==> src/rtl/hs32_mem_sched_if.sv <==
// Requester and external memory bus bundle for the hs32 memory scheduler.
interface hs32_mem_sched_if #(
  parameter int unsigned NCH = 3
);
  // requester side
  logic [NCH-1:0]    req;
  logic [NCH-1:0]    rwi;
  logic [NCH*32-1:0] addri;
  logic [NCH*32-1:0] dtw;
  logic [31:0]       dtr;
  logic [NCH-1:0]    ack;
  logic [NCH-1:0]    err;
  logic [1:0]        gnt;
  // external memory side
  logic [31:0]       addr;
  logic              rw;
  logic [31:0]       dout;
  logic [31:0]       din;
  logic              valid;
  logic              done;

  // scheduler view
  modport master (
    input  req, rwi, addri, dtw, din, done,
    output dtr, ack, err, gnt, addr, rw, dout, valid
  );

  // requester / memory model view
  modport slave (
    output req, rwi, addri, dtw, din, done,
    input  dtr, ack, err, gnt, addr, rw, dout, valid
  );
endinterface

==> src/rtl/hs32_mem_sched.sv <==
// Shares one external memory bus between NCH requesters: fixed priority,
// starvation aging and a bus watchdog that aborts with an error flag.
module hs32_mem_sched #(
  parameter int unsigned NCH     = 3,
  parameter int unsigned AGE_MAX = 8,
  parameter int unsigned TIMEOUT = 255
) (
  input logic              clk,
  input logic              reset,
  hs32_mem_sched_if.master bus
);

  localparam int unsigned AW = 8;
  localparam int unsigned WW = 8;
  localparam int unsigned GW = 2;
  localparam int unsigned DW = 32;

  typedef enum logic [1:0] {
    IDLE = 2'd0,
    BUS  = 2'd1,
    RESP = 2'd2
  } state_t;

  state_t                 state, state_d;
  logic [NCH-1:0][AW-1:0] age, age_d;
  logic [WW-1:0]          wd, wd_d;
  logic                   valid_q, valid_d;
  logic                   rw_q, rw_d;
  logic [DW-1:0]          addr_q, addr_d;
  logic [DW-1:0]          dout_q, dout_d;
  logic [DW-1:0]          dtr_q, dtr_d;
  logic [NCH-1:0]         ack_q, ack_d;
  logic [NCH-1:0]         err_q, err_d;
  logic [GW-1:0]          gnt_q, gnt_d;

  logic [GW-1:0]          pick, pick_req, pick_aged;
  logic                   req_hit, aged_hit;
  logic                   pick_rw;
  logic [DW-1:0]          pick_addr, pick_data;
  logic [NCH-1:0]         gnt_oh;

  // Channel choice: lowest-index starved channel, else lowest-index requester
  always_comb begin
    pick_req  = '0;
    pick_aged = '0;
    req_hit   = 1'b0;
    aged_hit  = 1'b0;
    for (int k = 0; k < NCH; k++) begin
      if (!req_hit && bus.req[k]) begin
        req_hit  = 1'b1;
        pick_req = GW'(k);
      end
      if (!aged_hit && bus.req[k] && age[k] == AW'(AGE_MAX)) begin
        aged_hit  = 1'b1;
        pick_aged = GW'(k);
      end
    end
    pick = aged_hit ? pick_aged : pick_req;
  end

  // Fetch the chosen channel's direction, address and write data
  always_comb begin
    pick_rw   = 1'b0;
    pick_addr = '0;
    pick_data = '0;
    for (int k = 0; k < NCH; k++) begin
      if (pick == GW'(k)) begin
        pick_rw   = bus.rwi[k];
        pick_addr = bus.addri[DW*k +: DW];
        pick_data = bus.dtw[DW*k +: DW];
      end
    end
  end

  assign gnt_oh = NCH'(1) << gnt_q;

  // Next-state, next-output and aging logic
  always_comb begin
    state_d = state;
    valid_d = valid_q;
    rw_d    = rw_q;
    addr_d  = addr_q;
    dout_d  = dout_q;
    dtr_d   = dtr_q;
    gnt_d   = gnt_q;
    ack_d   = '0;
    err_d   = '0;
    wd_d    = wd;
    age_d   = age;

    unique case (state)
      IDLE: begin
        if (req_hit) begin
          gnt_d   = pick;
          rw_d    = pick_rw;
          addr_d  = pick_addr;
          dout_d  = pick_data;
          valid_d = 1'b1;
          wd_d    = '0;
          state_d = BUS;
        end
      end
      BUS: begin
        // done takes precedence over a coincident watchdog expiry
        if (bus.done) begin
          valid_d = 1'b0;
          dtr_d   = rw_q ? '0 : bus.din;
          ack_d   = gnt_oh;
          state_d = RESP;
        end else if (wd == WW'(TIMEOUT - 1)) begin
          valid_d = 1'b0;
          dtr_d   = '0;
          ack_d   = gnt_oh;
          err_d   = gnt_oh;
          state_d = RESP;
        end else begin
          wd_d = wd + WW'(1);
        end
      end
      RESP: begin
        state_d = IDLE;
      end
      default: begin
        state_d = IDLE;
      end
    endcase

    // waiting channels age; the active grant and idle channels do not
    for (int k = 0; k < NCH; k++) begin
      if (!bus.req[k]) begin
        age_d[k] = '0;
      end else if (state == IDLE && pick == GW'(k)) begin
        age_d[k] = '0;
      end else if (!(state != IDLE && gnt_q == GW'(k)) &&
                   age[k] != AW'(AGE_MAX)) begin
        age_d[k] = age[k] + AW'(1);
      end
    end
  end

  // State and output registers with synchronous active-low reset
  always_ff @(posedge clk) begin
    if (!reset) begin
      state   <= IDLE;
      valid_q <= 1'b0;
      rw_q    <= 1'b0;
      addr_q  <= '0;
      dout_q  <= '0;
      dtr_q   <= '0;
      gnt_q   <= '0;
      ack_q   <= '0;
      err_q   <= '0;
      wd      <= '0;
      age     <= '0;
    end else begin
      state   <= state_d;
      valid_q <= valid_d;
      rw_q    <= rw_d;
      addr_q  <= addr_d;
      dout_q  <= dout_d;
      dtr_q   <= dtr_d;
      gnt_q   <= gnt_d;
      ack_q   <= ack_d;
      err_q   <= err_d;
      wd      <= wd_d;
      age     <= age_d;
    end
  end

  assign bus.valid = valid_q;
  assign bus.rw    = rw_q;
  assign bus.addr  = addr_q;
  assign bus.dout  = dout_q;
  assign bus.dtr   = dtr_q;
  assign bus.gnt   = gnt_q;
  assign bus.ack   = ack_q;
  assign bus.err   = err_q;

endmodule

==> src/flat_wrapper.sv <==
// flat-port wrapper written by rule: the top's interface ports become plain ports
module hs32_mem_sched_flat 
#(
  parameter int unsigned NCH     = 3,
  parameter int unsigned AGE_MAX = 8,
  parameter int unsigned TIMEOUT = 255
)
  (clk, reset, bus_req, bus_rwi, bus_addri, bus_dtw, bus_din, bus_done, bus_dtr, bus_ack, bus_err, bus_gnt, bus_addr, bus_rw, bus_dout, bus_valid);
  hs32_mem_sched_if #(.NCH(NCH)) bus_i ();
  input logic clk;
  input logic reset;
  input wire logic [$bits(bus_i.req)-1:0] bus_req;
  input wire logic [$bits(bus_i.rwi)-1:0] bus_rwi;
  input wire logic [$bits(bus_i.addri)-1:0] bus_addri;
  input wire logic [$bits(bus_i.dtw)-1:0] bus_dtw;
  input wire logic [$bits(bus_i.din)-1:0] bus_din;
  input wire logic [$bits(bus_i.done)-1:0] bus_done;
  output wire logic [$bits(bus_i.dtr)-1:0] bus_dtr;
  output wire logic [$bits(bus_i.ack)-1:0] bus_ack;
  output wire logic [$bits(bus_i.err)-1:0] bus_err;
  output wire logic [$bits(bus_i.gnt)-1:0] bus_gnt;
  output wire logic [$bits(bus_i.addr)-1:0] bus_addr;
  output wire logic [$bits(bus_i.rw)-1:0] bus_rw;
  output wire logic [$bits(bus_i.dout)-1:0] bus_dout;
  output wire logic [$bits(bus_i.valid)-1:0] bus_valid;
  assign bus_i.req = bus_req;
  assign bus_i.rwi = bus_rwi;
  assign bus_i.addri = bus_addri;
  assign bus_i.dtw = bus_dtw;
  assign bus_i.din = bus_din;
  assign bus_i.done = bus_done;
  assign bus_dtr = bus_i.dtr;
  assign bus_ack = bus_i.ack;
  assign bus_err = bus_i.err;
  assign bus_gnt = bus_i.gnt;
  assign bus_addr = bus_i.addr;
  assign bus_rw = bus_i.rw;
  assign bus_dout = bus_i.dout;
  assign bus_valid = bus_i.valid;
  hs32_mem_sched #(.NCH(NCH), .AGE_MAX(AGE_MAX), .TIMEOUT(TIMEOUT)) u_core (.clk(clk), .reset(reset), .bus(bus_i));
endmodule
==> config.mk <==
export PLATFORM = asap7
export DESIGN_NAME = hs32_mem_sched_flat
export DESIGN_NICKNAME = d
export VERILOG_FILES = /design/src/rtl/hs32_mem_sched_if.sv /design/src/rtl/hs32_mem_sched.sv /design/src/flat_wrapper.sv
export SDC_FILE = /design/constraint.sdc
export NUM_CORES = 1
export LEC_CHECK = 0
export ABC_CLOCK_PERIOD_IN_PS = 1108
export BUFFER_PORTS_ARGS = -buffer_cell BUFx2_ASAP7_75t_R
export CAP_MARGIN = 20
export CORE_MARGIN = 3
export CORE_UTILIZATION = 54
export CORNER = WC
export DETAILED_ROUTE_END_ITERATION = 10
export PLACE_DENSITY_LB_ADDON = 0.15
export SLEW_MARGIN = 40
export SYNTH_ARGS = -nofsm -noshare
export SYNTH_HDL_FRONTEND = slang
export SYNTH_SLANG_ARGS = --single-unit
==> constraint.sdc <==
# times in ps, capacitances in fF
create_clock -name clk -period 1108 [get_ports clk]
set_input_delay 110.8 -clock clk [delete_from_list [all_inputs] [get_ports clk]]
set_output_delay 110.8 -clock clk [all_outputs]
set_load 1 [all_outputs]
==> asap7_excerpts/config.mk <==
# From asap7/config.mk (excerpt)
# The design's config.mk overrides what is set with ?=.
export DONT_USE_CELLS          = *x1p*_ASAP7* *xp*_ASAP7*
export DONT_USE_CELLS          += SDF* ICG*
export PLACE_DENSITY ?= 0.60
export MIN_ROUTING_LAYER       ?= M2
export MIN_CLK_ROUTING_LAYER   ?= M4
export MAX_ROUTING_LAYER       ?= M7
==> asap7_excerpts/tech.lef <==
# From asap7/lef/asap7_tech_1x_201209.lef (excerpt)
LAYER M2
  TYPE ROUTING ;
  DIRECTION HORIZONTAL ;
  WIDTH 0.018 ;
  PITCH 0.045 0.036 ;
END M2
LAYER M3
  TYPE ROUTING ;
  DIRECTION VERTICAL ;
  PITCH 0.036 ;
  WIDTH 0.018 ;
END M3
LAYER M4
  TYPE ROUTING ;
  DIRECTION HORIZONTAL ;
  PITCH 0.048 ;
  WIDTH 0.024 ;
END M4
LAYER M5
  TYPE ROUTING ;
  DIRECTION VERTICAL ;
  PITCH 0.048 ;
  WIDTH 0.024 ;
END M5
LAYER M6
  TYPE ROUTING ;
  DIRECTION HORIZONTAL ;
  PITCH 0.064 ;
  WIDTH 0.032 ;
END M6
LAYER M7
  TYPE ROUTING ;
  DIRECTION VERTICAL ;
  PITCH 0.064 ;
  WIDTH 0.032 ;
  TYPE ROUTING ;
  DIRECTION VERTICAL ;
END M7
# From asap7/lef/asap7sc7p5t_28_R_1x_220121a.lef (excerpt)
SITE asap7sc7p5t
  CLASS CORE ;
  SIZE 0.054 BY 0.270 ;
END asap7sc7p5t
==> asap7_excerpts/setRC.tcl <==
# From asap7/setRC.tcl (excerpt)
# Resistance in kohm and capacitance in fF, per um of wire. Final timing uses extracted values instead.
set_layer_rc -layer M2 -resistance 4.62311E-02 -capacitance 1.84542E-01
set_layer_rc -layer M3 -resistance 3.63251E-02 -capacitance 1.53955E-01
set_layer_rc -layer M4 -resistance 2.03083E-02 -capacitance 1.89434E-01
set_layer_rc -layer M5 -resistance 1.93005E-02 -capacitance 1.71593E-01
set_layer_rc -layer M6 -resistance 1.18619E-02 -capacitance 1.76146E-01
set_layer_rc -layer M7 -resistance 1.25311E-02 -capacitance 1.47030E-01
set_wire_rc -signal -resistance 3.23151E-02 -capacitance 1.73323E-01
set_wire_rc -clock -resistance 5.13971E-02 -capacitance 1.44549E-01
==> asap7_excerpts/cells.lib <==
/* An excerpt, not the whole library; the values are those that the flow read. Cells: for some kinds
   of gate, the type with the most total area after synthesis of the first run. It also covers part
   of the worst setup path after synthesis of the first run. Delay tables are given for some arcs of
   that path. Units and nominal conditions, the same in each file, are given once. Everything else
   is left out. */
/* asap7/lib/NLDM/asap7sc7p5t_AO_RVT_SS_nldm_211120.lib.gz */
library (asap7sc7p5t_AO_RVT_SS_nldm_211120) {
  delay_model : table_lookup;
  capacitive_load_unit (1,ff);
  leakage_power_unit : "1pW";
  time_unit : "1ps";
  voltage_unit : "1V";
  nom_temperature : 100;
  nom_voltage : 0.63;
  operating_conditions (PVT_0P63V_100C) {
    process : 1;
    temperature : 100;
    voltage : 0.63;
  }
  cell (AO32x1_ASAP7_75t_R) {
    area : 0.11664;
    leakage_power () {
      value : 1602.66;
    }
    pin (Y) {
      direction : output;
      function : "(A1 * A2 * A3) + (B1 * B2)";
    }
    pin (A1) {
      direction : input;
      capacitance : 0.466978;
      rise_capacitance : 0.464106;
      fall_capacitance : 0.466978;
    }
    pin (A2) {
      direction : input;
      capacitance : 0.382854;
      rise_capacitance : 0.382854;
      fall_capacitance : 0.380172;
    }
    pin (A3) {
      direction : input;
      capacitance : 0.431154;
      rise_capacitance : 0.431154;
      fall_capacitance : 0.427334;
    }
    pin (B1) {
      direction : input;
      capacitance : 0.415392;
      rise_capacitance : 0.415392;
      fall_capacitance : 0.415157;
    }
    pin (B2) {
      direction : input;
      capacitance : 0.373094;
      rise_capacitance : 0.373094;
      fall_capacitance : 0.368904;
    }
  }
}
/* asap7/lib/NLDM/asap7sc7p5t_INVBUF_RVT_SS_nldm_220122.lib.gz */
library (asap7sc7p5t_INVBUF_RVT_SS_nldm_211120) {
  lu_table_template (delay_template_7x7_x1) {
    variable_1 : input_net_transition;
    variable_2 : total_output_net_capacitance;
  }
  cell (BUFx2_ASAP7_75t_R) {
    area : 0.0729;
    leakage_power () {
      value : 1885.9;
    }
    pin (Y) {
      direction : output;
      function : "A";
    }
    pin (A) {
      direction : input;
      capacitance : 0.5065;
      rise_capacitance : 0.5065;
      fall_capacitance : 0.506375;
    }
  }
  cell (BUFx6f_ASAP7_75t_R) {
    area : 0.1458;
    pin (Y) {
      direction : output;
      function : "A";
      timing () {
        related_pin : "A";
        timing_sense : positive_unate;
        timing_type : combinational;
        cell_fall (delay_template_7x7_x1) {
          index_1 ("5, 10, 20, 40, 80, 160, 320");
          index_2 ("2.88, 5.76, 11.52, 23.04, 46.08, 92.16, 184.32");
          values ( \
            "23.4347, 26.8166, 32.4494, 42.4492, 61.4884, 99.0754, 174.014", \
            "25.3251, 28.6431, 34.2268, 44.2316, 63.2571, 100.827, 175.808", \
            "28.8082, 32.1925, 37.8381, 47.8333, 66.8814, 104.484, 179.415", \
            "35.6888, 39.0962, 44.7122, 54.6717, 73.7153, 111.175, 186.126", \
            "45.8207, 49.4843, 55.4354, 65.6246, 84.6795, 122.125, 197.015", \
            "59.1864, 63.2342, 69.599, 80.1976, 99.4632, 136.81, 211.456", \
            "76.2117, 80.7925, 87.8708, 99.0524, 118.571, 156.154, 230.7" \
          );
        }
      }
    }
    pin (A) {
      direction : input;
      capacitance : 1.11924;
      rise_capacitance : 1.11924;
      fall_capacitance : 1.11802;
    }
  }
}
/* asap7/lib/NLDM/asap7sc7p5t_SEQ_RVT_SS_nldm_220123.lib */
library (asap7sc7p5t_SEQ_RVT_SS_nldm_220123) {
  cell (DFFHQNx1_ASAP7_75t_R) {
    area : 0.2916;
    leakage_power () {
      value : 3148.24;
    }
    pin (QN) {
      direction : output;
      function : "IQN";
    }
    pin (CLK) {
      direction : input;
      capacitance : 0.446638;
      rise_capacitance : 0.446567;
      fall_capacitance : 0.446638;
    }
    pin (D) {
      direction : input;
      capacitance : 0.524726;
      rise_capacitance : 0.524726;
      fall_capacitance : 0.518657;
    }
    ff (IQN,IQNN) {
      clocked_on : "CLK";
      next_state : "!D";
    }
  }
}
/* asap7/lib/NLDM/asap7sc7p5t_SIMPLE_RVT_SS_nldm_211120.lib.gz */
library (asap7sc7p5t_SIMPLE_RVT_SS_nldm_211120) {
  lu_table_template (delay_template_7x7_x1) {
    variable_1 : input_net_transition;
    variable_2 : total_output_net_capacitance;
  }
  cell (AND2x2_ASAP7_75t_R) {
    area : 0.08748;
    pin (Y) {
      direction : output;
      function : "(A * B)";
      timing () {
        related_pin : "B";
        timing_sense : positive_unate;
        timing_type : combinational;
        cell_fall (delay_template_7x7_x1) {
          index_1 ("5, 10, 20, 40, 80, 160, 320");
          index_2 ("1.44, 2.88, 5.76, 11.52, 23.04, 46.08, 92.16");
          values ( \
            "28.4799, 33.1928, 41.1152, 55.6228, 83.7529, 139.663, 251.243", \
            "30.1334, 34.8366, 42.7967, 57.3146, 85.4659, 141.352, 252.937", \
            "33.7086, 38.4094, 46.3877, 60.9097, 89.1309, 145.002, 256.54", \
            "40.9098, 45.5245, 53.4123, 67.8477, 96.0312, 151.862, 263.44", \
            "52.0512, 57.0897, 65.2995, 79.9126, 107.983, 163.351, 274.894", \
            "67.3305, 72.7524, 81.4372, 96.4364, 124.595, 180.207, 290.629", \
            "87.5312, 93.6967, 103.125, 118.586, 147.11, 203.057, 314.595" \
          );
        }
      }
    }
    pin (A) {
      direction : input;
      capacitance : 0.447496;
      rise_capacitance : 0.447496;
      fall_capacitance : 0.437154;
    }
    pin (B) {
      direction : input;
      capacitance : 0.490388;
      rise_capacitance : 0.489888;
      fall_capacitance : 0.490388;
    }
  }
  cell (AND3x1_ASAP7_75t_R) {
    area : 0.08748;
    leakage_power () {
      value : 1507.8;
    }
    pin (Y) {
      direction : output;
      function : "(A * B * C)";
    }
    pin (A) {
      direction : input;
      capacitance : 0.548668;
      rise_capacitance : 0.547046;
      fall_capacitance : 0.548668;
    }
    pin (B) {
      direction : input;
      capacitance : 0.511133;
      rise_capacitance : 0.511133;
      fall_capacitance : 0.501984;
    }
    pin (C) {
      direction : input;
      capacitance : 0.510343;
      rise_capacitance : 0.510343;
      fall_capacitance : 0.499426;
    }
  }
  cell (OR5x1_ASAP7_75t_R) {
    area : 0.11664;
    pin (Y) {
      direction : output;
      function : "(A) + (B) + (C) + (D) + (E)";
      timing () {
        related_pin : "E";
        timing_sense : positive_unate;
        timing_type : combinational;
        cell_fall (delay_template_7x7_x1) {
          index_1 ("5, 10, 20, 40, 80, 160, 320");
          index_2 ("0.72, 1.44, 2.88, 5.76, 11.52, 23.04, 46.08");
          values ( \
            "70.6392, 77.7301, 88.9244, 106.953, 137.914, 195.008, 306.718", \
            "71.802, 78.8959, 90.0949, 108.141, 139.049, 196.184, 307.888", \
            "73.7134, 80.7947, 91.9709, 110.042, 140.961, 198.074, 309.776", \
            "76.7967, 83.8743, 95.0801, 113.129, 144.065, 201.161, 312.884", \
            "81.9727, 89.0235, 100.183, 118.266, 149.24, 206.321, 318.036", \
            "88.1221, 95.5176, 107.078, 125.597, 156.849, 214.146, 325.878", \
            "95.083, 102.879, 114.881, 134.086, 166.15, 224.027, 336.241" \
          );
        }
      }
    }
    pin (A) {
      direction : input;
      capacitance : 0.483058;
      rise_capacitance : 0.483058;
      fall_capacitance : 0.480976;
    }
    pin (B) {
      direction : input;
      capacitance : 0.434739;
      rise_capacitance : 0.428503;
      fall_capacitance : 0.434739;
    }
    pin (C) {
      direction : input;
      capacitance : 0.433194;
      rise_capacitance : 0.425076;
      fall_capacitance : 0.433194;
    }
    pin (D) {
      direction : input;
      capacitance : 0.434474;
      rise_capacitance : 0.424912;
      fall_capacitance : 0.434474;
    }
    pin (E) {
      direction : input;
      capacitance : 0.47167;
      rise_capacitance : 0.461119;
      fall_capacitance : 0.47167;
    }
  }
}
## Use of the excerpt's cells after synthesis of the first run

Cells by type:

| library cell | number | total area (µm²) |
|---|---|---|
| DFFHQNx1 | 140 | 40.824 |
| AO32x1 | 79 | 9.215 |
| BUFx2 | 122 | 8.894 |
| AND3x1 | 60 | 5.249 |
| AND2x2 | 21 | 1.837 |
| OR5x1 | 5 | 0.583 |
| BUFx6f | 3 | 0.437 |
| other types (23) | 449 | 40.037 |
| total | 879 | 107.076 |

## Worst setup path after synthesis of the first run, arc by arc

Ideal clock, no wire load.

| launch | value |
|---|---|
| path kind | reg-to-reg |
| launch clock arrival | 0.0 ps |

Arcs:

| library cell | arc | transitions | input transition (ps) | fanout | load (fF) | cell delay (ps) | arrival at the output (ps) |
|---|---|---|---|---|---|---|---|
| DFFHQNx1 | CLK -> QN | rise -> rise | 0.0 | 6 | 4.23 | 97.1 | 97.1 |
| NAND2x1 | B -> Y | rise -> fall | 76.8 | 1 | 0.47 | 19.8 | 117.0 |
| OR5x1 | E -> Y | fall -> fall | 23.2 | 1 | 0.51 | 72.1 | 189.1 |
| OR4x2 | B -> Y | fall -> fall | 24.0 | 5 | 3.02 | 78.7 | 267.8 |
| AND2x2 | B -> Y | fall -> fall | 36.8 | 2 | 1.71 | 40.6 | 308.4 |
| BUFx6f | A -> Y | fall -> fall | 17.0 | 10 | 6.48 | 31.8 | 340.2 |
| NAND2x2 | B -> Y | fall -> rise | 18.2 | 9 | 4.10 | 26.0 | 366.2 |
| BUFx3 | A -> Y | rise -> rise | 46.2 | 10 | 4.50 | 42.9 | 409.1 |
| OA211x2 | A1 -> Y | rise -> rise | 28.3 | 1 | 0.59 | 41.0 | 450.1 |
| BUFx3 | A -> Y | rise -> rise | 16.7 | 1 | 0.52 | 23.5 | 473.6 |

| end of the path | value |
|---|---|
| data arrival time | 473.6 ps |
| required time | 1080.7 ps |
| slack | 607.1 ps |

==> impl_metrics.yaml, run 1 <==
timing:
  whs_ps: 16.1
  period_needed_ps: 618
  fin_tns_setup_ps: 0
  finalHoldViolations: 0
  skew_ps: 8.87
  tightest_slew_ps: 172
  rsz0062_at_grt: "no"
  fin_crit_sh_pct: 55.8
  setup_viol: 0
  fmax_mhz: 1620
  slew_headroom_pct: 46.3
  slew_violations: 0
route:
  wl_per_cell_um: 2.82
  route.detailed.drc: 0
  wl_m4_um: 544
  wl_m3_um: 1350
  via_count: 9095
  viasPerCell: 7.41
  first_pass_iters: 4
  drt_wl_total_um: 3460
  drt-m2-wl_um: 1040
  antenna_left: 0
  drt-initial-drc-count: 285
clocking:
  cts_made_buffers: 17
  cts_root_buf: "BUFx4"
  clkTransAtPathRegs_ps: 25
  cts_resized: 0
  cts_setup_buffers: 0
  cts_max_path_buffers: 2
  cts_hold_buf: 0
  cts_tree: "done"
  clk_latency_ps: 125
  htreeDepth: 4
  cts_sinks: 140
worst_setup_path:
  r2r-end: "u_core.bus.addr[20]$_SDFFE_PN0P_"
  cp-end-kind: "register"
  critical_path_class: "reg2reg"
  r2r_cells: 9
  r2r_slack_ps: 490
  crit_path_start_kind: "register"
  rr_startpoint: "u_core.age[21]$_SDFFE_PP0P_"
  crit_arrival_ps: 732
  required_ps: 1222
  cp_max_fo: 30
min_path:
  min_path_cells: 2
  hp-start: "bus_din[19]"
  worstHoldEndpoint: "u_core.bus.dtr[19]$_SDFFE_PN0P_"
  hp-class: "in2reg"
cells_and_area:
  fill_cells: 1107
  antennaDiodeCount: 0
  fin_nets: 1345
  drive_gt1_share_pct: 45.8
  syn2layout_area_growth_pct: 23.3
  finalNonFillerCells: 1227
placed_design:
  place_congestion: 0.565
  place_hpwl_um: 2760
  placed_cells: 1191
  io_buffers: 338
pwr:
  pwr-share-seq_pct: 42.0
  max-vdd-ir-drop_uv: 1340
  switchingPower_mw: 0.0864
  p_int_mw: 0.227
  clkPwrFrac_pct: 38.0
  finalPower_mw: 0.315
  pwr_density_cell_nw_per_um2: 2390
  pwr-share-comb_pct: 20.0
  swShare_pct: 27.4
  p_leak_nw: 1660
global_routing:
  grt_pass1_vias: 8631
  grt_overflow: 0
  grt_pass1_wl_um: 4990
  grt_max_degree: 49
  grt_usage_pct: 9.94
floorplan:
  core.rowCount: 51
  chipWidth_um: 20.1
  start_util_pct: 55.4
  io_pins: 339
  die_area_um2: 403
  die_y_um: 20.1
  fp.coreArea_um2: 193
synth:
  syn_inst: 879
  yosysSeqAreaShare_pct: 38.1
  avgSynthCellArea_um2: 0.122
  ys_ff_latch: 140
  syn_area_um2: 107
  ys_warn_count: 1
  ys_types: 30
  syn_nets: 1112
flow_run:
  max-cap-violations: 0
run_status:
  outcome: "finished, final reports clean"
[worst max path at each step]
| stage | startpoint | endpoint | slack, ps | cells after the start |
|---|---|---|---|---|
| 2_1_floorplan | u_core.age[17]$_SDFFE_PP0P_ | u_core.bus.addr[20]$_SDFFE_PN0P_ | 607 | 9 |
| 3_3_place_gp | bus_req[0] | u_core.bus.addr[3]$_SDFFE_PN0P_ | 402 | 8 |
| 3_5_place_dp | bus_req[0] | u_core.bus.addr[10]$_SDFFE_PN0P_ | 462 | 9 |
| 4_1_cts | u_core.age[21]$_SDFFE_PP0P_ | u_core.bus.addr[20]$_SDFFE_PN0P_ | 458 | 8 |
| 5_1_grt | u_core.age[21]$_SDFFE_PP0P_ | u_core.bus.addr[29]$_SDFFE_PN0P_ | 474 | 9 |
| 6_report | u_core.age[21]$_SDFFE_PP0P_ | u_core.bus.addr[20]$_SDFFE_PN0P_ | 490 | 9 |
[synthesized netlist by cell type]
library cell | number | area [µm²]
AND3x1 | 60 | 5.25
OA211x2 | 24 | 2.80
AO211x2 | 15 | 3.50
OR4x2 | 1 | 0.117
OR5x1 | 5 | 0.583
DFFHQNx1 | 140 | 40.8
OR3x1 | 43 | 3.76
NOR2x1 | 7 | 0.612
AOI21x1 | 3 | 0.350
AND4x1 | 7 | 0.714
BUFx2 | 122 | 8.89
AO21x1 | 88 | 7.70
OA31x2 | 1 | 0.219
XOR2x2 | 7 | 1.12
BUFx12f | 1 | 0.262
AND5x1 | 19 | 2.22
AO22x1 | 1 | 0.131
BUFx6f | 3 | 0.437
OR4x1 | 4 | 0.408
INVx1 | 118 | 5.16
OA21x2 | 36 | 3.67
AND2x2 | 21 | 1.84
NAND2x1 | 29 | 2.54
AND5x2 | 1 | 0.292
AO32x1 | 79 | 9.21
AO31x2 | 2 | 0.467
BUFx3 | 24 | 2.10
OR2x2 | 9 | 0.787
OAI21x1 | 7 | 0.816
NAND2x2 | 2 | 0.292
[registers in the layout, summed over array words and instances, names as in the netlist]
name and cells:
u_core.bus.valid 1, u_core.bus.err 3, u_core.bus.dtr 32, u_core.state 2, u_core.bus.addr 32, u_core.bus.dout 32
u_core.bus.ack 3, u_core.bus.gnt 2, u_core.wd 8, u_core.bus.rw 1, u_core.age 24
[layer usage]
metal  vias to the layer above  GRT usage, %  share of wire, %
M1                        3505             -                 -
M2                        4605          17.5                30
M3                         723          16.4                39
M4                         258          6.88                16
M5                           2          9.19                15
M6                           2             0                 0
M7                           -             0             0.029
[cells by family (layout without fill, tap and decap cells)]
kind of cell           after synthesis  count (layout)  share of synthesized area [%]
AND/OR/NAND/NOR                    208             208                           18.1
XOR/XNOR                             7               7                           1.05
flip-flops                         140             140                           38.1
buffers and inverters              268             514                           15.7
AO/OA/AOI/OAI                      256             256                           27.0
[cell usage in the layout, fill, tap and decap left out, drive strengths merged, types with 3 or more instances in the layout]
| master | count |
|---|---|
| BUF | 382 |
| OAI21 | 7 |
| AO211 | 15 |
| AND3 | 60 |
| OR3 | 43 |
| NAND2 | 31 |
| AO32 | 79 |
| AO21 | 88 |
| OR5 | 5 |
| OR2 | 9 |
| DFFHQN | 140 |
| INV | 128 |
| XOR2 | 7 |
| AOI21 | 3 |
| AND2 | 21 |
| OR4 | 5 |
| AND5 | 20 |
| NOR2 | 7 |
| OA211 | 24 |
| AND4 | 7 |
| OA21 | 36 |
| CKINVDC | 4 |
[layout make-up]
class / instances / area (µm²) / share of cell area (%)
clock buffers: 18 / 3.81 / 2.88
well taps: 102 / 2.97 / 2.25
multi-input cells: 471 / 49.4 / 37.4
flip-flops and latches: 140 / 40.8 / 30.9
inverters: 118 / 5.16 / 3.91
clock inverters: 14 / 2.39 / 1.81
repair buffers: 364 / 27.5 / 20.8
[critical path, stage by stage (launching register included)]
cell and delay [ps]:
DFFHQNx1 106, AND4x1 59, AND5x2 65, AO211x2 69, BUFx6f 46, NAND2x2 30, BUFx6f 42, BUFx2 79
AO21x1 51, OA211x2 49
[power groups by stage]
stage | Sequential (mW) | Combinational, mW | Clock, mW
6_report | 0.133 | 0.0630 | 0.120
5_1_grt | 0.133 | 0.0665 | 0.125
4_1_cts | 0.133 | 0.0633 | 0.121
3_5_place_dp | 0.137 | 0.0631 | 0
3_3_place_gp | 0.137 | 0.0618 | 0
2_1_floorplan | 0.136 | 0.0454 | 0
[metrics by stage]
step / setup slack (ps) / cell area (µm²) / util (%)
2_1_floorplan: 607 / 107 / -
3_3_place_gp: 402 / 124 / 64.0
3_5_place_dp: 462 / 125 / 64.8
4_1_cts: 458 / 131 / 68.0
5_1_grt: 474 / 132 / 68.3
6_report: 490 / 132 / 68.3
(Power assumes the default switching activity.)
==> inputs of run 2 (changes only) <==
--- a/config.mk
+++ b/config.mk
@@ -5,11 +5,12 @@
 export SDC_FILE = /design/constraint.sdc
 export NUM_CORES = 1
 export LEC_CHECK = 0
-export ABC_CLOCK_PERIOD_IN_PS = 1108
+export ABC_AREA = 1
+export ABC_CLOCK_PERIOD_IN_PS = 595
 export BUFFER_PORTS_ARGS = -buffer_cell BUFx2_ASAP7_75t_R
 export CAP_MARGIN = 20
 export CORE_MARGIN = 3
-export CORE_UTILIZATION = 54
+export CORE_UTILIZATION = 52
 export CORNER = WC
 export DETAILED_ROUTE_END_ITERATION = 10
 export PLACE_DENSITY_LB_ADDON = 0.15
==> constraint.sdc (replaced) <==
# times in ps, capacitances in fF
create_clock -name clk -period 595 [get_ports clk]
set_input_delay 59.5 -clock clk [delete_from_list [all_inputs] [get_ports clk]]
set_output_delay 59.5 -clock clk [all_outputs]
set_load 1 [all_outputs]
==> run 2 against run 1 <==
Sequential share of layout area decreased by 6.9 points. Sequential power rose by 89%. Clock-buffer cell count grew 7. Global-route usage grew 0.24 points. Clock power rose by 110%. Via count grew 19%. Worst setup slack lost 460 ps. Area after synthesis rose by 13%. Flip-flop and latch count unchanged.
==> impl_metrics.yaml, run 2 <==
cells_and_area:
  fin_nets: 1830
  drive_gt1_share_pct: 49.0
  final_common_cell: "BUFx2"
  antennaDiodeCount: 0
  syn2layout_area_growth_pct: 41.0
  layout_common_cells: "BUFx2 (574), INVx1 (201), DFFHQNx1 (140)"
  fill_cells: 1088
synth:
  synth_top_area_cell: "DFFHQNx1"
  ys_types: 26
  yosys-top-cells-area: "DFFHQNx1 (34%), OAI21x1 (11%), NOR2x1 (8.7%)"
  synth_ff_type: "DFFHQNx1"
  yosysMostFrequentCell: "INVx1"
  async_flop_share_pct: 0
  ys_warn_count: 1
  syn_area_um2: 121
  synth_commonest_cells: "INVx1 (204), DFFHQNx1 (140), NOR2x1 (120)"
  avgSynthCellArea_um2: 0.116
  synth_top_cell_area_share_pct: 33.8
  yosysSeqAreaShare_pct: 33.8
  syn_inst: 1045
  ys_ff_latch: 140
  syn_nets: 1278
worst_setup_path:
  startpoint: "u_core.age[11]$_SDFFE_PP0P_"
  r2r-end: "u_core.bus.dout[16]$_SDFFE_PN0P_"
  required_ps: 697
  rr_startpoint: "u_core.age[11]$_SDFFE_PP0P_"
  crit_path_start_kind: "register"
  cp-end-kind: "register"
  r2r_slack_ps: 27
  r2r_cells: 13
  cp-endpoint: "u_core.bus.dout[16]$_SDFFE_PN0P_"
  critical_path_class: "reg2reg"
  cp_max_fo: 24
  crit_arrival_ps: 669
placed_design:
  pre_cts_ws_ps: 42.9
  place_hpwl_um: 2990
  place_congestion: 0.572
  io_buffers: 338
timing:
  setup_viol: 0
  slew_violations: 0
  fin_crit_sh_pct: 95.4
  skew_ps: 9.08
  fin_tns_setup_ps: 0
  tightest_slew_ps: 175
  finalHoldViolations: 0
  rsz0062_at_grt: "no"
  period_needed_ps: 568
  slew_headroom_pct: 45.2
  fmax_mhz: 1760
  setup_ws_ps: 27.5
floorplan:
  die_y_um: 21.2
  core.rowCount: 55
  die_area_um2: 451
  io_pins: 339
  chipWidth_um: 21.2
  start_util_pct: 53.6
  fp.coreArea_um2: 225
route:
  via_count: 10800
  drt-initial-drc-count: 164
  viasPerCell: 6.29
  first_pass_iters: 3
  antenna_left: 0
  drt_wl_total_um: 3920
  route.detailed.drc: 0
  wl_per_cell_um: 2.28
clocking:
  clk_latency_ps: 124
  htreeDepth: 4
  cts_max_path_buffers: 2
  cts_made_buffers: 17
  cts_root_buf: "BUFx4"
  cts_setup_buffers: 0
  cts_tree: "done"
  cts_sinks: 140
  clkTransAtPathRegs_ps: 24
global_routing:
  grt_max_degree: 44
  grt_pass1_vias: 10700
  grt_usage_pct: 10.2
  grt_pass1_wl_um: 5810
  grt_overflow: 0
run_status:
  outcome: "finished, final reports clean"
pwr:
  max-vdd-ir-drop_uv: 1880
  pwr_density_cell_nw_per_um2: 4060
  p_leak_nw: 2190
min_path:
  hp-class: "in2reg"
flow_run:
  max-cap-violations: 0
[run 2: changes by cell type in the layout (fill, tap and decap cells not counted), moves of 55 or more]
cell,delta
AOI21x1,+55
OAI21x1,+110
AO32x1,-79
BUFx2,+227
INVx1,+83
NOR2x1,+113
OA21x2,+57
[run 2: routing by layer]
metal	vias to the layer above	routed length [µm]	global-route usage, %
M7	-	0	0
M6	0	0	0
M5	0	454	7.35
M4	188	702	8.57
M3	714	1550	16.9
M2	5474	1210	18.2
M1	4422	-	-
[run 2: kinds of logic after synthesis]
family	after synthesis	share of synthesized area, %
DFF	140	33.8
and+or+nand+nor	296	23.7
buffers and inverters	267	11.3
AOI/OAI and AO/OA	324	28.9
xor gates and xnor gates	18	2.39
[run 2: layout make-up]
cell class	instances	area [µm²]	area share, %
Tap cell	110	3.21	1.88
Multi-Input combinational cell	638	66.3	39.0
Clock buffer	25	5.90	3.47
Timing Repair Buffer	594	44.6	26.2
Inverter	206	9.08	5.33
Sequential cell	140	40.8	24.0
Clock inverter	4	0.365	0.214
[run 2: worst min path at each step]
stage,endpoint,cells after the start,startpoint
floorplan,u_core.bus.dout[13]$_SDFFE_PN0P_,2,bus_dtw[45]
global placement,u_core.bus.dout[15]$_SDFFE_PN0P_,1,u_core.bus.dout[15]$_SDFFE_PN0P_
detailed placement,u_core.bus.addr[4]$_SDFFE_PN0P_,1,u_core.bus.addr[4]$_SDFFE_PN0P_
CTS,u_core.bus.dout[26]$_SDFFE_PN0P_,6,bus_dtw[58]
global route,u_core.bus.gnt[1]$_SDFFE_PN0P_,3,reset
finish,u_core.bus.dout[26]$_SDFFE_PN0P_,6,bus_dtw[58]
[run 2: critical path, cell delays in order (launching register included)]
cell      delay (ps)
DFFHQNx1          89
INVx2             28
NAND2x1           18
NOR2x1            28
NAND2x1           38
OAI21x1           34
NOR2x2            27
NAND2x2           60
BUFx6f            70
OA21x2            48
OAI21x1           16
BUFx2             35
OAI21x1           17
BUFx2             30
[run 2: stage by stage]
stage | std cells | utilization, % | power (mW) | hold WS (ps) | cell area [µm²]
after detailed placement | 1454 | 64.8 | 0.410 | 76.0 | 146
after global placement | 1452 | 64.7 | 0.409 | 76.2 | 146
after floorplan | 1045 | - | 0.360 | 71.1 | 121
after global routing | 1717 | 75.6 | 0.709 | 8.60 | 170
final | 1717 | 75.6 | 0.691 | 11.9 | 170
after CTS | 1709 | 74.9 | 0.689 | 9.31 | 169
[run 2: timing repair]
action,in CTS,in global routing
hold buffers,226,0
endpoints found under the setup margin,0,11
hold endpoints to repair,98,0
resized for setup,0,4
[run 2: power by group]
part / total, mW / switching [mW] / internal (mW)
logic: 0.181 / 0.0873 / 0.0918
clock network: 0.258 / 0.0892 / 0.168
registers: 0.252 / 0.00890 / 0.243
==> inputs of run 3 (changes only) <==
--- a/config.mk
+++ b/config.mk
@@ -5,12 +5,13 @@
 export SDC_FILE = /design/constraint.sdc
 export NUM_CORES = 1
 export LEC_CHECK = 0
-export ABC_AREA = 1
 export ABC_CLOCK_PERIOD_IN_PS = 595
 export BUFFER_PORTS_ARGS = -buffer_cell BUFx2_ASAP7_75t_R
 export CAP_MARGIN = 20
+export CELL_PAD_IN_SITES_DETAIL_PLACEMENT = 0
+export CELL_PAD_IN_SITES_GLOBAL_PLACEMENT = 1
 export CORE_MARGIN = 3
-export CORE_UTILIZATION = 52
+export CORE_UTILIZATION = 37
 export CORNER = WC
 export DETAILED_ROUTE_END_ITERATION = 10
 export PLACE_DENSITY_LB_ADDON = 0.15
==> run 3 against run 2 <==
Largest power group unchanged. Clock-buffer cell count fell by 2. Cell count fell by 19%. Clock power fell by 3%. Sequential power fell by 2%. Highest routed layer unchanged. Register-to-register slack improved by 23 ps.
==> impl_metrics.yaml, run 3 (synthesis results as in run 1) <==
timing:
  fin_crit_sh_pct: 91.5
  fmax_mhz: 1840
  tightest_slew_ps: 183
  rsz0062_at_grt: "no"
  setup_ws_ps: 50.4
  period_needed_ps: 545
  whs_ps: 4.89
  slew_violations: 0
  setup_viol: 0
  slew_headroom_pct: 42.7
  skew_ps: 10.2
  finalHoldViolations: 0
  fin_tns_setup_ps: 0
flow_run:
  max-cap-violations: 0
route:
  route.detailed.drc: 0
  drt_wl_total_um: 3930
  first_pass_iters: 4
  wl_m4_um: 478
  via_count: 9599
  drt-initial-drc-count: 225
  antenna_left: 0
  drt-m2-wl_um: 1280
  viasPerCell: 6.94
  wl_m3_um: 1600
  wl_per_cell_um: 2.84
clocking:
  cts_max_path_buffers: 2
  htreeDepth: 4
  cts_sinks: 140
  cts_made_buffers: 17
  clkTransAtPathRegs_ps: 26
  cts_setup_buffers: 0
  cts_hold_buf: 125
  clk_latency_ps: 126
  cts_resized: 0
  cts_tree: "done"
  cts_root_buf: "BUFx4"
cells_and_area:
  drive_gt1_share_pct: 51.5
  layout_common_cells: "BUFx2 (486), DFFHQNx1 (140), INVx1 (118)"
  fin_nets: 1479
  final_util_pct: 50.3
  antennaDiodeCount: 0
  final_common_cell: "BUFx2"
  syn2layout_area_growth_pct: 33.3
worst_setup_path:
  critical_path_class: "reg2reg"
  r2r_slack_ps: 50
  cp_max_fo: 49
  crit_path_start_kind: "register"
  r2r_cells: 8
  cp-end-kind: "register"
  r2r-end: "u_core.bus.addr[6]$_SDFFE_PN0P_"
  crit_arrival_ps: 659
  required_ps: 710
  rr_startpoint: "u_core.age[13]$_SDFFE_PP0P_"
min_path:
  hp-class: "in2reg"
  worstHoldEndpoint: "u_core.bus.addr[18]$_SDFFE_PN0P_"
  hp-start: "bus_addri[82]"
  min_path_cells: 3
placed_design:
  place_congestion: 0.558
  place_hpwl_um: 3000
  io_buffers: 338
  pre_cts_ws_ps: 56.6
pwr:
  pwr_density_cell_nw_per_um2: 4400
  p_leak_nw: 1790
  finalPower_mw: 0.627
  max-vdd-ir-drop_uv: 1600
floorplan:
  chipWidth_um: 23.0
  die_y_um: 23.0
  io_pins: 339
  start_util_pct: 37.7
  die_area_um2: 530
  core.rowCount: 62
  fp.coreArea_um2: 284
run_status:
  outcome: "finished, final reports clean"
global_routing:
  grt_usage_pct: 8.57
  grt_pass1_wl_um: 5550
  grt_overflow: 0
  grt_pass1_vias: 8958
  grt_max_degree: 50
==> run 3: cell type report <==
class                           instances  area, µm²
Multi-Input combinational cell        471       49.4
Inverter                              118       5.16
Timing Repair Buffer                  498       37.0
Clock buffer                           23       5.07
Clock inverter                          9       1.63
Tap cell                              124       3.62
Fill cell                            1589        141
Sequential cell                       140       40.8
==> run 3: how the worst max path moves through the flow <==
| stage | start | endpoint | slack [ps] | depth (start not counted) |
|---|---|---|---|---|
| 2_1_floorplan | u_core.age[17]$_SDFFE_PP0P_ | u_core.bus.addr[20]$_SDFFE_PN0P_ | 94 | 9 |
| 3_3_place_gp | u_core.age[1]$_SDFFE_PP0P_ | u_core.bus.dout[8]$_SDFFE_PN0P_ | 63 | 8 |
| 3_5_place_dp | u_core.age[1]$_SDFFE_PP0P_ | u_core.bus.dout[4]$_SDFFE_PN0P_ | 57 | 8 |
| 4_1_cts | u_core.age[1]$_SDFFE_PP0P_ | u_core.bus.dout[4]$_SDFFE_PN0P_ | 56 | 8 |
| 5_1_grt | u_core.age[1]$_SDFFE_PP0P_ | u_core.bus.addr[9]$_SDFFE_PN0P_ | 37 | 8 |
| 6_report | u_core.age[13]$_SDFFE_PP0P_ | u_core.bus.addr[6]$_SDFFE_PN0P_ | 50 | 8 |
==> run 3: power by group <==
group / internal [mW] / switching [mW]
Sequential: 0.241 / 0.00507
Clock: 0.150 / 0.100
Combinational: 0.0728 / 0.0563
==> run 3: stage by stage <==
step	area, µm²	cells
finish	143	1383
global route	143	1383
CTS	141	1366
detailed placement	125	1209
global placement	125	1209
floorplan	107	879
==> run 3: routing by layer <==
layer  vias to the layer above  track usage [%]  part of all wire [%]
M1                        3773                -                     -
M2                        4970             15.5                    33
M3                         602             14.6                    41
M4                         254             5.16                    12
M5                           0             7.63                    15
M6                           0                0                     0
M7                           -                0                     0
==> run 3: worst max-delay path: stages, from the launching register on <==
cell	delay [ps]
DFFHQNx1	100
AND4x1	58
AND5x1	72
OAI21x1	36
BUFx6f	55
AND2x2	52
BUFx3	49
OA21x2	49
AO32x1	44
